## src/rtl/nota_pkg.sv

```systemverilog
// rtl/nota_pkg.sv - shared types, sizes and column-encode helper for the keypad encoder
package nota_pkg;

    localparam int KEY_W = 4;
    localparam int ROWS  = 4;
    localparam int COLS  = 4;
    localparam int ROW_W = 2;

    typedef enum logic [1:0] {
        SCAN,
        DEBOUNCE,
        ACCEPT,
        RELEASE
    } nota_state_t;

    // Index of the lowest active-low column; lowest index wins when several are low
    function automatic logic [ROW_W-1:0] low_col(input logic [COLS-1:0] pat);
        logic [ROW_W-1:0] idx;
        idx = '0;
        for (int i = COLS - 1; i >= 0; i--) begin
            if (!pat[i]) begin
                idx = ROW_W'(i);
            end
        end
        return idx;
    endfunction

endpackage

```

## src/rtl/col_sync.sv

```systemverilog
// rtl/col_sync.sv - two-flop synchroniser for the asynchronous keypad column lines
module col_sync
    import nota_pkg::*;
(
    input  logic            clock,
    input  logic            reset,
    input  logic [COLS-1:0] cols_async,
    output logic [COLS-1:0] cols_sync
);

    logic [COLS-1:0] meta;

    // Resets to all-ones so an idle (released) keypad is seen right after reset
    always_ff @(posedge clock or negedge reset) begin
        if (!reset) begin
            meta      <= '1;
            cols_sync <= '1;
        end else begin
            meta      <= cols_async;
            cols_sync <= meta;
        end
    end

endmodule

```

## src/rtl/nota_keypad_encoder.sv

```systemverilog
// rtl/nota_keypad_encoder.sv - 4x4 keypad scanner, debouncer and key encoder
module nota_keypad_encoder
    import nota_pkg::*;
#(
    parameter int SCAN_DIV        = 1000,
    parameter int DEBOUNCE_CYCLES = 20000
) (
    input  logic            clock,
    input  logic            reset,
    input  logic [COLS-1:0] cols,
    output logic [ROWS-1:0] rows,
    output logic            a,
    output logic            b,
    output logic            c,
    output logic            d,
    output logic            ready,
    output logic            strobe
);

    localparam int CNT_W = $clog2(DEBOUNCE_CYCLES + 1);
    localparam int DIV_W = $clog2(SCAN_DIV);
    localparam logic [CNT_W-1:0] CNT_LAST = CNT_W'(DEBOUNCE_CYCLES - 1);
    localparam logic [DIV_W-1:0] DIV_LAST = DIV_W'(SCAN_DIV - 1);

    logic [COLS-1:0]  cs;
    logic             pressed;

    nota_state_t      state, state_next;
    logic [ROW_W-1:0] r, r_next;
    logic [DIV_W-1:0] div, div_next;
    logic [CNT_W-1:0] cnt, cnt_next;
    logic [COLS-1:0]  pat, pat_next;
    logic             accept;
    logic [KEY_W-1:0] code;

    col_sync u_col_sync (
        .clock      (clock),
        .reset      (reset),
        .cols_async (cols),
        .cols_sync  (cs)
    );

    assign pressed = ~&cs;
    assign rows    = ~(4'b0001 << r);
    assign {a, b, c, d} = code;

    // State register
    always_ff @(posedge clock or negedge reset) begin
        if (!reset) begin
            state <= SCAN;
        end else begin
            state <= state_next;
        end
    end

    // Next-state logic plus next values for row, scan divider, debounce counter and pattern
    always_comb begin
        state_next = state;
        r_next     = r;
        div_next   = div;
        cnt_next   = cnt;
        pat_next   = pat;
        accept     = 1'b0;
        case (state)
            SCAN: begin
                if (pressed) begin
                    pat_next   = cs;
                    cnt_next   = '0;
                    state_next = DEBOUNCE;
                end else if (div == DIV_LAST) begin
                    div_next = '0;
                    r_next   = r + 2'd1;
                end else begin
                    div_next = div + 1'b1;
                end
            end
            DEBOUNCE: begin
                if (cs != pat) begin
                    div_next   = '0;
                    state_next = SCAN;
                end else if (cnt == CNT_LAST) begin
                    state_next = ACCEPT;
                end else begin
                    cnt_next = cnt + 1'b1;
                end
            end
            ACCEPT: begin
                accept     = 1'b1;
                cnt_next   = '0;
                state_next = RELEASE;
            end
            RELEASE: begin
                if (pressed) begin
                    cnt_next = '0;
                end else if (cnt == CNT_LAST) begin
                    cnt_next   = '0;
                    div_next   = '0;
                    state_next = SCAN;
                end else begin
                    cnt_next = cnt + 1'b1;
                end
            end
            default: begin
                state_next = SCAN;
            end
        endcase
    end

    // Row index, scan divider, debounce counter and captured column pattern
    always_ff @(posedge clock or negedge reset) begin
        if (!reset) begin
            r   <= '0;
            div <= '0;
            cnt <= '0;
            pat <= '1;
        end else begin
            r   <= r_next;
            div <= div_next;
            cnt <= cnt_next;
            pat <= pat_next;
        end
    end

    // Output registers: code and ready load only on accept; strobe follows accept by one cycle
    always_ff @(posedge clock or negedge reset) begin
        if (!reset) begin
            code   <= '0;
            ready  <= 1'b0;
            strobe <= 1'b0;
        end else begin
            strobe <= accept;
            if (accept) begin
                code  <= {r, low_col(pat)};
                ready <= 1'b1;
            end
        end
    end

endmodule

```

## config.mk

```make
export PLATFORM = asap7
export DESIGN_NAME = nota_keypad_encoder
export DESIGN_NICKNAME = d
export VERILOG_FILES = /design/src/rtl/nota_pkg.sv /design/src/rtl/col_sync.sv /design/src/rtl/nota_keypad_encoder.sv
export SDC_FILE = /design/constraint.sdc
export NUM_CORES = 1
export LEC_CHECK = 0
export BUFFER_PORTS_ARGS = -buffer_cell BUFx4_ASAP7_75t_R
export CAP_MARGIN = 25
export CORE_AREA = 1 1 10.1 10.3
export CORNER = BC
export DETAILED_ROUTE_END_ITERATION = 12
export DIE_AREA = 0 0 11.1 11.3
export GPL_TIMING_DRIVEN = 0
export PLACE_DENSITY_LB_ADDON = 0.25
export SETUP_SLACK_MARGIN = 5.0
export SYNTH_ARGS = -nofsm -noshare
export SYNTH_HDL_FRONTEND = slang
export SYNTH_SLANG_ARGS = --single-unit
```

## constraint.sdc

```tcl
# times in ps, capacitances in fF
create_clock -name clock -period 315 [get_ports clock]
set_input_delay 15.75 -clock clock [delete_from_list [all_inputs] [get_ports clock]]
set_output_delay 15.75 -clock clock [all_outputs]
set_load 10 [all_outputs]
```

* After elaboration in Yosys (flattened, before gate mapping)
Cells that the tools add are included.
** Storage, ports and cells
- Flip-flop bits (word level) :: 47
- Input bits :: 6
** Operators by class
- Add/sub/neg operators :: 3
- Eq/ne operators :: 14
- Shifts and indexed selects :: 1
- Multiplexer cells :: 23
- Bitwise logic cells :: 2
- Reduce and logical (&&, ||, !) cells :: 8
** Operator list (number)
- $mux W15 :: 5
- $pmux W15 S4 :: 1
- $mux W10 :: 5
- $pmux W10 S3 :: 1
- $mux W2 :: 9
- $add A15 B1 Y15 const B :: 1
- $eq A15 B15 Y1 const B :: 1
- $ne A2 B2 Y1 const B :: 7
- $add A10 B1 Y10 const B :: 1
- $eq A10 B10 Y1 const B :: 1
- $pmux W2 S4 :: 1
- $reduce_and A4 Y1 :: 2
- $reduce_and A6 Y1 :: 1
- $reduce_and A5 Y1 :: 1
- $eq A2 B2 Y1 const B :: 2
- $ne A4 B4 Y1 :: 1
- $not A4 Y4 :: 1
- $shl A1 B2 Y4 const A :: 1
- $ne A3 B3 Y1 const B :: 1
- $reduce_and A3 Y1 :: 1
- $reduce_bool A3 Y1 :: 1
- $add A2 B1 Y2 const B :: 1
- $eq A2 B1 Y1 const B :: 1
- $logic_not A2 Y1 :: 1
- other kinds (3) :: 3

* Depth between registers and ports, before layout
Gate-level depths: netlist of the first run.
- Word-level depth :: 4
- Gate-level depth with buffers :: 7
- Depth with buffers taken out :: 5

* By module
Synthesis of the first run repeated with hierarchy kept, for this count alone.
** Unflattened totals
- Cell total of the unflattened synthesis :: 287
- Area total of the unflattened synthesis :: 40.153 sq um
** By module, submodules not included
- nota_keypad_encoder :: instances 1, cells an instance 270, area each 36.494 sq um
- col_sync :: instances 1, cells an instance 17, area each 3.660 sq um

* Least setup slack after synthesis of the first run
No wires, ideal clock.
- Path type :: register to register
- From :: register cnt[0]
- To :: register cnt[14]
- Library setup time :: 5.2 ps
- Arrival :: 224.3 ps
- Slack :: 85.5 ps
- Stages on the path, launching flop included :: 7
- Clock period less this slack :: 229.5 ps
- Cell sequence :: DFFASRHQNx1 > OR5x1 > BUFx6f > OR5x2 > OR5x1 > AO32x1 > AO21x2
** On the way
- Cells in the longest elaborated chain, start to end :: 4
- Elaborated cells between the ends (all ways) :: 9
** Ends and longest elaborated chain
- from (decl) :: line nota_keypad_encoder.sv:31 : logic [CNT_W-1:0] cnt, cnt_next;
- from (signal assigned) :: line nota_keypad_encoder.sv:119 : cnt <= cnt_next;
- $add A15 B1 Y15 or $eq A15 B15 Y1 (tied branches)
- $mux W15, on equally long branches :: line nota_keypad_encoder.sv:95, nota_keypad_encoder.sv:81
- $mux W15, on equally long branches :: line nota_keypad_encoder.sv:93, nota_keypad_encoder.sv:78
- $pmux W15 S4 :: line nota_keypad_encoder.sv:64 : case (state)
Several ways; a longest one is shown, not always the timed one. The select of a mux whose other input is x is not followed.
A chain may end at the register's enable or synchronous reset.

* Final worst setup path of the first run
Same ends and word-level chain as after synthesis.

==> results of run 1 <==
[routing by layer]
metal | vias to the layer above | part of all wire, % | track usage, %
M1 | 1136 | - | -
M2 | 1644 | 38 | 17.3
M3 | 145 | 53 | 16.4
M6 | 0 | 0 | 0
M5 | 0 | 2.0 | 1.95
M7 | - | 0 | 0
M4 | 16 | 7.5 | 1.84
[worst max-delay path by stage]
stage          startpoint       to  slack, ps  cells past startpoint
3_5_place_dp       cnt[0]  cnt[14]         76                      6
3_3_place_gp       cnt[0]  cnt[14]         77                      6
4_1_cts            cnt[0]  cnt[14]         75                      6
6_report           cnt[0]  cnt[14]         73                      6
2_1_floorplan      cnt[0]  cnt[14]         85                      6
5_1_grt            cnt[0]  cnt[14]         67                      6
[tightest hold or removal path: cells and delay by family]
family | cells | cell delay, ps
buf+inv | 3 | 52
[metrics by stage]
stage / hold WS, ps / instances / setup WS [ps]
final: 0.497 / 437 / 73.2
after global routing: 2.40 / 437 / 67.2
after CTS: 3.32 / 437 / 74.6
after detailed placement: 22.0 / 414 / 76.2
after global placement: 22.0 / 414 / 77.2
after floorplan: -10.0 / 331 / 85.5
[power groups by stage]
stage / sequential, mW / combinational, mW / clock [mW]
floorplan: 0.205 / 0.199 / 0
global placement: 0.208 / 0.227 / 0
detailed placement: 0.208 / 0.230 / 0
CTS: 0.203 / 0.234 / 0.112
global route: 0.206 / 0.245 / 0.118
finish: 0.203 / 0.235 / 0.110
[cell type report]
cell class	count	share of cell area, %
Tie cell	47	4.35
Multi-Input combinational cell	181	40.7
Clock buffer	6	0.926
Sequential cell	47	37.7
Buffer	12	2.01
Timing Repair Buffer	30	5.56
Inverter	44	4.07
Tap cell	68	4.20
Clock inverter	2	0.432
[registers in the layout (all words and copies together), names as in the netlist]
| register | cells |
|---|---|
| r | 2 |
| ready | 1 |
| state | 2 |
| strobe | 1 |
| code | 4 |
| pat | 4 |
| u_col_sync.meta | 4 |
| div | 10 |
| cnt | 15 |
| u_col_sync.cols_sync | 4 |
[cell usage in the layout, fill, tap and decap left out, types with 4 or more instances in the layout]
cell / n
XOR2x2: 4
AND5x1: 8
NAND2x1: 10
AND2x2: 4
AO221x1: 6
AO21x1: 20
OR4x1: 4
AOI21x1: 6
AND3x1: 20
OR5x1: 9
AND4x1: 5
INVx1: 44
OR2x2: 8
AO32x1: 10
TIEHIx1: 47
DFFASRHQNx1: 47
BUFx2: 32
OR3x1: 11
AO22x1: 8
BUFx4: 15
NOR2x1: 18
OA21x2: 11
XNOR2x2: 6
[logic make-up (layout without fill, tap and decap cells)]
logic type | count (synthesis) | in the layout | synth area share [%]
simple gates | 104 | 104 | 24.9
compound gates | 67 | 67 | 19.2
buf+inv | 56 | 94 | 7.18
flops | 47 | 47 | 44.6
xor+xnor | 10 | 10 | 4.01
other cells | 1 | 47 | 0.109
[cell usage after synthesis]
library cell	number	share of area (%)
BUFx6f	1	0.36
AO21x1	20	4.4
DFFASRHQNx1	47	45
NAND2x1	10	2.2
NOR2x1	18	3.9
OR2x2	8	1.8
AOI21x1	6	1.8
OR4x2	2	0.58
OR3x4	2	0.66
AO21x2	1	0.26
BUFx2	11	2.0
OR5x2	1	0.33
AND4x1	5	1.3
AO22x1	8	2.6
AND3x1	20	4.4
OA21x2	11	2.8
AND5x1	8	2.3
OR4x1	4	1.0
XNOR2x2	6	2.4
AO221x1	6	2.2
AO32x1	10	2.9
AO31x2	1	0.58
OR2x4	2	0.58
OAI21x1	1	0.29
INVx1	44	4.8
OA31x2	2	1.1
AND2x2	4	0.88
OR3x1	11	2.4
OA211x2	1	0.29
OR5x1	9	2.6
TIEHIx1	1	0.11
XOR2x2	4	1.6
==> impl_metrics.csv, run 1 <==
group,metric,value,unit
hold_path,hold_path_class,"in -> async",
sta,hold_viol_final,0,
detailed_routing,m2Wirelength,281,um
clocking,cts-root-buf,"BUFx2",
floorplanning,die_w,11.1,um
synthesis,avgSynthCellArea,0.140,um2
place,dp_hpwl,517,um
clocking,cts_tree,"done",
final_layout,fillers,466,
clocking,cts_buffers,5,
floorplanning,core,83.3,um2
power_and_ir_drop,worst_ir_drop_vdd,3.27,mV
critical_path,endpoint_kind,"flip-flop",
sta,worstMarginPinSlew,89.7,ps
detailed_routing,route.m4.wl,56,um
detailed_routing,post-route-drc-count,0,
critical_path,crit_top_cell,"OR5x1",
synthesis,yosysWarnings,1,
synthesis,yosysSeqAreaShare,44.6,%
grt,grt_pass1_vias,2776,
final_layout,stdcell_area,47.2,um2
detailed_routing,vias_per_cell,6.73,
grt,grt_first_pass_wirelength,1260,um
place,gp_congestion,0.541,
critical_path,critPathLaunchType,"flip-flop",
grt,grt_max_degree,34,
power_and_ir_drop,leakage,23.6,nW
critical_path,required,360,ps
sta,max_slew_margin,72.0,%
sta,maxSlewViolCount,0,
synthesis,syn_inst,285,
sta,rsz0062_at_grt,"no",
critical_path,crit_buf_inv,1,
outcome,outcome,"completed",
place,io_buffers,15,
detailed_routing,wirelength,746,um
floorplanning,std_cell_rows,34,
power_and_ir_drop,seqPwrFrac,37.1,%
detailed_routing,routedWlPerCell,1.71,um
critical_path,cp_data_arrival_time,286,ps
detailed_routing,drtAntennaViolNets,0,
final_layout,fin_nets,374,
critical_path,max_stage_delay,58,ps
sta,finalCritPeriodShare,76.7,%
sta,finalCriticalPeriod,242,ps
power_and_ir_drop,switching_share,42.5,%
final_layout,num_antenna_cells,0,
final_layout,multi_input_area,19.2,um2
floorplanning,initial_core_util,48.0,%
floorplanning,die_height,11.3,um
job,drv_cap,0,
clocking,holdBufCountCts,15,
clocking,cts_buffer_depth,2,
critical_path,cp_slowest_cell,"DFFASRHQNx1",
clocking,cts-resized-gates,0,
clocking,clk_latency,43,ps
synthesis,syn_area,40.0,um2
power_and_ir_drop,p_int,0.315,mW
detailed_routing,dr.pass1.iters,3,
sta,skew,4.95,ps
power_and_ir_drop,power_density,11600,nW/um2
detailed_routing,m3_length,392,um
final_layout,area_growth,18.2,%
final_layout,final_layout_size_suffix_gt1_share,25.7,%
place,place_area,45.5,um2
synthesis,ys_types,32,
floorplanning,ioPinCount,16,
clocking,clk_pin_slew,34,ps
floorplanning,die_area,125,um2
clocking,post-cts-setup-buffers,0,
critical_path,r2r_slack,73,ps
clocking,htree_levels,2,
final_layout,regArea,17.8,um2
detailed_routing,num_vias,2941,
critical_path,path_class,"reg -> reg",
critical_path,r2r_start,"cnt[0]",
sta,fmax,4140,MHz
critical_path,rr_worst_depth,6,
critical_path,critical_path.max_fanout,9,
power_and_ir_drop,combPwrFrac,42.8,%
critical_path,r2r_end,"cnt[14]",
power_and_ir_drop,p_total,0.548,mW
sta,fin_tns_setup,0,ps
grt,grt.total_usage,7.71,%
power_and_ir_drop,net-switching-power,0.233,mW
power_and_ir_drop,clkPwrFrac,20.1,%
grt,grt-ovfl-total,0,
clocking,cts.sinks,47,
critical_path,worstPathCellList,"OR5x1 > BUFx6f > OR5x2 > OR5x1 > AO32x1 > AO21x2",
final_layout,finish.utilization,56.7,%
detailed_routing,drtIter0Drc,80,
synthesis,synth_seq_cells,47,
sta,setup_viol,0,
critical_path,crit_family,"simple AND/OR/NAND/NOR gates",
Power figures use the tool's default switching activity.
==> inputs of run 2 (changes only) <==
--- a/config.mk
+++ b/config.mk
@@ -5,12 +5,13 @@
 export SDC_FILE = /design/constraint.sdc
 export NUM_CORES = 1
 export LEC_CHECK = 0
+export ABC_AREA = 1
 export BUFFER_PORTS_ARGS = -buffer_cell BUFx4_ASAP7_75t_R
 export CAP_MARGIN = 25
-export CORE_AREA = 1 1 10.1 10.3
+export CORE_AREA = 1 1 10.6 10.8
 export CORNER = BC
 export DETAILED_ROUTE_END_ITERATION = 12
-export DIE_AREA = 0 0 11.1 11.3
+export DIE_AREA = 0 0 11.6 11.8
 export GPL_TIMING_DRIVEN = 0
 export PLACE_DENSITY_LB_ADDON = 0.25
 export SETUP_SLACK_MARGIN = 5.0
==> constraint.sdc (replaced) <==
# times in ps, capacitances in fF
create_clock -name clock -period 210 [get_ports clock]
set_input_delay 10.5 -clock clock [delete_from_list [all_inputs] [get_ports clock]]
set_output_delay 10.5 -clock clock [all_outputs]
set_load 10 [all_outputs]
==> run 2 against run 1 <==
Compared with the run above: power is 140% higher; clock skew is 0.89 ps higher; critical path depth is 4 higher; wire length grew 0.40%; maximum frequency up 19%; global-route usage decreased by 0.89 points; largest cell class unchanged; first-iteration DRC count shrank 70%; flip-flop and latch count is the same; register-to-register slack got worse by 67 ps; clock power increased by 64%.
==> impl_metrics.csv, run 2 <==
group,metric,value,unit
power_and_ir_drop,combPwrFrac,59.6,%
synthesis,yosys-top-cells-area,"DFFASRHQNx1, OAI21x1, NAND2x1",
job,drv_cap,0,
final_layout,largest_reg_flops,15,
sta,worstMarginPinSlew,116,ps
detailed_routing,drtIter0Drc,24,
critical_path,r2r_start,"cnt[1]",
critical_path,path_class,"reg -> reg",
floorplanning,std_cell_rows,36,
power_and_ir_drop,switching_share,48.7,%
power_and_ir_drop,power_density,23100,nW/um2
sta,maxSlewViolCount,0,
hold_path,hold_path_class,"in -> async",
synthesis,yosysMostFrequentCell,"OAI21x1",
synthesis,synth_ff_type,"DFFASRHQNx1",
sta,max_slew_margin,63.7,%
final_layout,final_cells,525,
place,dp_hpwl,491,um
detailed_routing,num_vias,3070,
final_layout,num_antenna_cells,0,
synthesis,avgSynthCellArea,0.136,um2
final_layout,finish.utilization,60.5,%
critical_path,cp-startpoint,"cnt[1]",
detailed_routing,m2Wirelength,292,um
clocking,cts_tree,"done",
detailed_routing,routedWlPerCell,1.43,um
floorplanning,die_w,11.6,um
power_and_ir_drop,worst_ir_drop_vdd,10.3,mV
clocking,cts_buffer_depth,2,
floorplanning,core,92.9,um2
floorplanning,die_height,11.8,um
critical_path,cp_data_arrival_time,233,ps
detailed_routing,drtAntennaViolNets,0,
synthesis,synth_area_leader_cell,"DFFASRHQNx1",
detailed_routing,vias_per_cell,5.85,
final_layout,reg.largest.list,"cnt: 15 flops, div: 10 flops",
sta,rsz0062_at_grt,"yes",
grt,grt_pass1_vias,2814,
final_layout,area_growth,26.7,%
sta,finalCritPeriodShare,96.9,%
synthesis,syn_inst,325,
critical_path,critical_path.max_fanout,6,
power_and_ir_drop,net-switching-power,0.633,mW
place,place_area,50.0,um2
sta,setup_viol,0,
floorplanning,initial_core_util,47.7,%
clocking,cts_buffers,5,
synthesis,yosysWarnings,1,
place,gp_congestion,0.533,
clocking,htree_levels,2,
detailed_routing,wirelength,749,um
grt,grt-ovfl-total,0,
power_and_ir_drop,clkPwrFrac,13.8,%
detailed_routing,dr.pass1.iters,3,
synthesis,synth_seq_cells,47,
floorplanning,die_area,137,um2
place,io_buffers,15,
critical_path,cp_slowest_cell,"DFFASRHQNx1",
sta,hold_viol_final,0,
clocking,cts.sinks,47,
detailed_routing,m3_length,396,um
sta,skew,5.84,ps
synthesis,yosysSeqAreaShare,40.2,%
grt,grt.total_usage,6.82,%
final_layout,final_layout_size_suffix_gt1_share,30.7,%
clocking,clk_latency,44,ps
synthesis,synth_commonest_cells,"OAI21x1, INVx1, DFFASRHQNx1, NAND2x1, NOR2x1",
critical_path,required,240,ps
detailed_routing,post-route-drc-count,0,
place,dp.cells,458,
power_and_ir_drop,leakage,30.3,nW
power_and_ir_drop,p_total,1.30,mW
critical_path,worstPathCellList,"NOR2x2 > AND2x4 > NAND2x2 > INVx3 > NAND2x2 > AOI21x1 > OR2x2 > BUFx6f > BUFx12f > OAI21x1",
synthesis,ys_types,28,
floorplanning,ioPinCount,16,
power_and_ir_drop,seqPwrFrac,26.6,%
grt,grt_max_degree,36,
critical_path,max_stage_delay,55,ps
clocking,clk_pin_slew,35,ps
final_layout,mostFrequentLayoutCell,"OAI21x1",
critical_path,critPathLaunchType,"flip-flop",
sta,finalCriticalPeriod,204,ps
synthesis,syn_area,44.3,um2
critical_path,endpoint_kind,"flip-flop",
final_layout,final_cell_mix,"OAI21x1, INVx1, DFFASRHQNx1, TIEHIx1, BUFx3",
sta,fmax,4910,MHz
power_and_ir_drop,p_int,0.667,mW
clocking,cts-root-buf,"BUFx2",
final_layout,fillers,488,
synthesis,synth_top_area_share,40.2,%
synthesis,async_flop_share,100,%
final_layout,fin_nets,458,
final_layout,regMostFlops,"cnt",
final_layout,stdcell_area,56.2,um2
detailed_routing,route.m4.wl,45,um
outcome,outcome,"completed",
grt,grt_first_pass_wirelength,1240,um
critical_path,crit_top_cell,"NAND2x2",
[run 2: cell types whose count changed after synthesis, sizes merged, moves of 8 or more]
cell | before | now
AND3 | 20 | 9
AND5 | 8 | 0
AO32 | 10 | 1
INV | 44 | 55
NAND2 | 10 | 39
NOR2 | 18 | 40
OA21 | 11 | 0
OAI21 | 1 | 60
OR3 | 13 | 0
OR5 | 10 | 0
XOR2 | 4 | 12
[run 2: area by class of cell]
type / count / area [um2] / area share [%]
inverters: 55 / 2.52 / 4.49
clock buffers: 6 / 0.539 / 0.960
multi-input cells: 215 / 23.6 / 42.0
repair buffers: 74 / 6.49 / 11.5
clock inverters: 2 / 0.175 / 0.311
plain buffers: 7 / 0.889 / 1.58
well taps: 72 / 2.10 / 3.74
tie cells: 47 / 2.06 / 3.66
flip-flops and latches: 47 / 17.8 / 31.7
[run 2: worst paths after layout]
check	depth (start not counted)	slack, ps	endpoint
max reg2reg	10	6	cnt[5]
min	4	3	pat[1]
min reg2reg	1	28	u_col_sync.cols_sync[0]
max	10	6	cnt[5]
min in group clock	4	5	u_col_sync.meta[1]
max in group asynchronous	5	131	div[8]
[run 2: logic make-up after synthesis]
group	synth area share (%)
xor gates and xnor gates	5.79
AOI/OAI and AO/OA	22.5
buffers and inverters	7.63
other	0.0987
and+or+nand+nor	23.8
DFF	40.2
[run 2: power by group through the flow]
stage | combinational (mW) | clock, mW | sequential, mW
after global placement | 0.626 | 0 | 0.361
after global routing | 0.805 | 0.192 | 0.349
after detailed placement | 0.631 | 0 | 0.362
after floorplan | 0.553 | 0 | 0.356
final | 0.774 | 0.180 | 0.346
after CTS | 0.675 | 0.182 | 0.346
[run 2: per-layer routing]
layer | part of all wire, % | global-route usage, %
M7 | 0 | 0
M6 | 0 | 0
M5 | 2.0 | 1.32
M4 | 6.0 | 1.37
M3 | 53 | 14.8
M2 | 39 | 15.6
[run 2: per-stage QoR]
stage               hold slack (ps)  setup TNS (ps)  setup WS [ps]
detailed placement             16.8            -143          -13.8
CTS                            3.03          -0.756         -0.552
global placement               16.8            -140          -13.5
finish                         3.48               0           6.43
floorplan                     -15.3               0          0.216
global route                   2.17               0           1.14
[run 2: critical path, delay by kind of cell (launching register included)]
kind | cells | cell delay, ps
AND/OR/NAND/NOR | 5 | 72
flip-flops | 1 | 55
AO/OA/AOI/OAI | 2 | 22
buffers and inverters | 3 | 36
[run 2: timing repair]
action / in CTS / in global routing
gates resized for setup: 2 / 11
pin swaps: 3 / 9
hold buffers: 16 / 0
endpoints found under the hold margin: 51 / 0
setup endpoints to repair: 27 / 23
setup buffers: 20 / 22
cloned: 0 / 2
==> inputs of run 3 (changes only) <==
--- a/config.mk
+++ b/config.mk
@@ -8,10 +8,12 @@
 export ABC_AREA = 1
 export BUFFER_PORTS_ARGS = -buffer_cell BUFx4_ASAP7_75t_R
 export CAP_MARGIN = 25
-export CORE_AREA = 1 1 10.6 10.8
+export CELL_PAD_IN_SITES_DETAIL_PLACEMENT = 0
+export CELL_PAD_IN_SITES_GLOBAL_PLACEMENT = 2
+export CORE_AREA = 1 1 12 12.2
 export CORNER = BC
 export DETAILED_ROUTE_END_ITERATION = 12
-export DIE_AREA = 0 0 11.6 11.8
+export DIE_AREA = 0 0 13 13.2
 export GPL_TIMING_DRIVEN = 0
 export PLACE_DENSITY_LB_ADDON = 0.25
 export SETUP_SLACK_MARGIN = 5.0
==> run 3 against run 2 <==
Compared with the run above: clock power is 8% higher; power shrank 2.6%; non-clock buffer count fell by 6; largest cell class unchanged.
==> impl_metrics.csv, run 3 (synthesis gave the netlist of run 2 again) <==
group,metric,value,unit
final_layout,final_layout_size_suffix_gt1_share,29.4,%
power_and_ir_drop,clkPwrFrac,15.3,%
detailed_routing,dr.pass1.iters,2,
critical_path,path_class,"reg -> reg",
grt,grt-ovfl-total,0,
final_layout,final_cell_mix,"OAI21x1, INVx1, DFFASRHQNx1, TIEHIx1, BUFx3",
power_and_ir_drop,leakage,29.8,nW
sta,skew,3.81,ps
floorplanning,ioPinCount,16,
clocking,cts-root-buf,"BUFx4",
clocking,clk_latency,45,ps
floorplanning,core,121,um2
hold_path,hold-path-endpoint,"u_col_sync.meta[2]",
power_and_ir_drop,worst_ir_drop_vdd,11.0,mV
hold_path,hold_path_startpoint,"cols[2]",
critical_path,required,242,ps
power_and_ir_drop,p_int,0.641,mW
floorplanning,die_height,13.2,um
sta,rsz0062_at_grt,"yes",
grt,grt_pass1_vias,2816,
sta,worstMarginPinSlew,124,ps
clocking,cts.sinks,47,
clocking,htree_levels,2,
power_and_ir_drop,p_total,1.27,mW
sta,hold_viol_final,0,
final_layout,num_antenna_cells,0,
sta,finalCriticalPeriod,199,ps
detailed_routing,drtAntennaViolNets,0,
final_layout,regMostFlops,"cnt",
clocking,clk_pin_slew,23,ps
place,dp_hpwl,517,um
floorplanning,initial_core_util,36.5,%
hold_path,whs_path_depth,4,
sta,fmax,5040,MHz
grt,grt_first_pass_wirelength,1300,um
critical_path,r2r_end,"cnt[5]",
critical_path,r2r_slack,11,ps
detailed_routing,wirelength,772,um
detailed_routing,vias_per_cell,5.63,
final_layout,largest_reg_flops,15,
final_layout,stdcell_area,56.0,um2
power_and_ir_drop,power_density,22600,nW/um2
detailed_routing,drtIter0Drc,17,
outcome,outcome,"completed",
grt,grt.total_usage,5.83,%
power_and_ir_drop,seqPwrFrac,27.4,%
power_and_ir_drop,switching_share,49.4,%
critical_path,critical_path.max_fanout,10,
detailed_routing,num_vias,2970,
final_layout,area_growth,26.3,%
clocking,cts_tree,"done",
sta,maxSlewViolCount,0,
clocking,cts_buffers,5,
critical_path,endpoint_kind,"flip-flop",
critical_path,rr_worst_depth,9,
sta,max_slew_margin,61.3,%
final_layout,reg.largest.list,"cnt: 15 flops, div: 10 flops",
critical_path,critPathLaunchType,"flip-flop",
floorplanning,die_w,13,um
job,drv_cap,0,
sta,setup_viol,0,
critical_path,cp_data_arrival_time,230,ps
clocking,cts_buffer_depth,2,
grt,grt_max_degree,36,
place,io_buffers,15,
detailed_routing,post-route-drc-count,0,
hold_path,hold_path_class,"in -> reg",
power_and_ir_drop,combPwrFrac,57.3,%
power_and_ir_drop,net-switching-power,0.625,mW
critical_path,r2r_start,"u_col_sync.cols_sync[1]",
detailed_routing,routedWlPerCell,1.46,um
final_layout,mostFrequentLayoutCell,"OAI21x1",
place,place_area,50.3,um2
place,gp_congestion,0.508,
final_layout,fin_nets,451,
floorplanning,die_area,172,um2
sta,finalCritPeriodShare,94.6,%
floorplanning,std_cell_rows,41,
run 3: worst max path at each step:
stage | startpoint | slack [ps] | end | depth (start not counted)
after floorplan | cnt[0] | 0.2 | cnt[11] | 10
after global placement | cnt[0] | -13 | cnt[1] | 10
after detailed placement | cnt[0] | -13 | cnt[0] | 10
after CTS | u_col_sync.cols_sync[1] | 1 | cnt[0] | 8
after global routing | u_col_sync.cols_sync[2] | 4 | div[7] | 8
final | u_col_sync.cols_sync[1] | 11 | cnt[5] | 9
run 3: timing repair:
action	in CTS	in global routing
hold endpoints to repair	40	0
pin swaps	2	7
resized for setup	6	3
setup endpoints to repair	27	12
hold buffers	16	0
setup buffers	16	21
run 3: metal layers:
| metal | GRT usage (%) | wire [um] | up-vias |
|---|---|---|---|
| M7 | 0 | 0 | - |
| M6 | 0 | 0 | 0 |
| M3 | 11.9 | 399 | 50 |
| M2 | 13.7 | 331 | 1684 |
| M4 | 1.37 | 24 | 17 |
| M5 | 1.51 | 17 | 0 |
| M1 | - | - | 1219 |
run 3: layout make-up:
type / count / area, um2
buffer: 7 / 0.875
tie: 47 / 2.06
timing repair buffer: 68 / 5.93
clock buffer: 5 / 0.510
sequential: 47 / 17.8
fill: 691 / 65.3
clock inverter: 3 / 0.481
inverter: 55 / 2.51
multi-input combinational: 214 / 23.4
tap: 82 / 2.39
run 3: stage by stage:
stage               hold WS (ps)  setup slack (ps)  setup TNS [ps]  util [%]  instances
floorplan                  -15.3             0.216               0         -        371
global placement            16.8             -13.2            -139      41.5        468
detailed placement          16.8             -13.4            -138      41.5        468
CTS                         1.95              1.27               0      44.6        507
global route               0.869              4.30               0      46.2        528
finish                      3.81              11.4               0      46.2        528
run 3: power groups by stage:
stage | combinational (mW) | sequential (mW) | clock [mW]
detailed placement | 0.637 | 0.361 | 0
finish | 0.725 | 0.347 | 0.194
floorplan | 0.553 | 0.356 | 0
CTS | 0.687 | 0.348 | 0.201
global route | 0.758 | 0.351 | 0.211
global placement | 0.637 | 0.361 | 0
run 3: critical path, stage by stage, from the launching register on:
cell and delay (ps):
DFFASRHQNx1 50, BUFx3 18, XNOR2x2 22, NAND2x2 8
NOR2x2 12, AOI21x1 12, OR2x2 20, BUFx6f 14
BUFx12f 14, OAI21x1 10
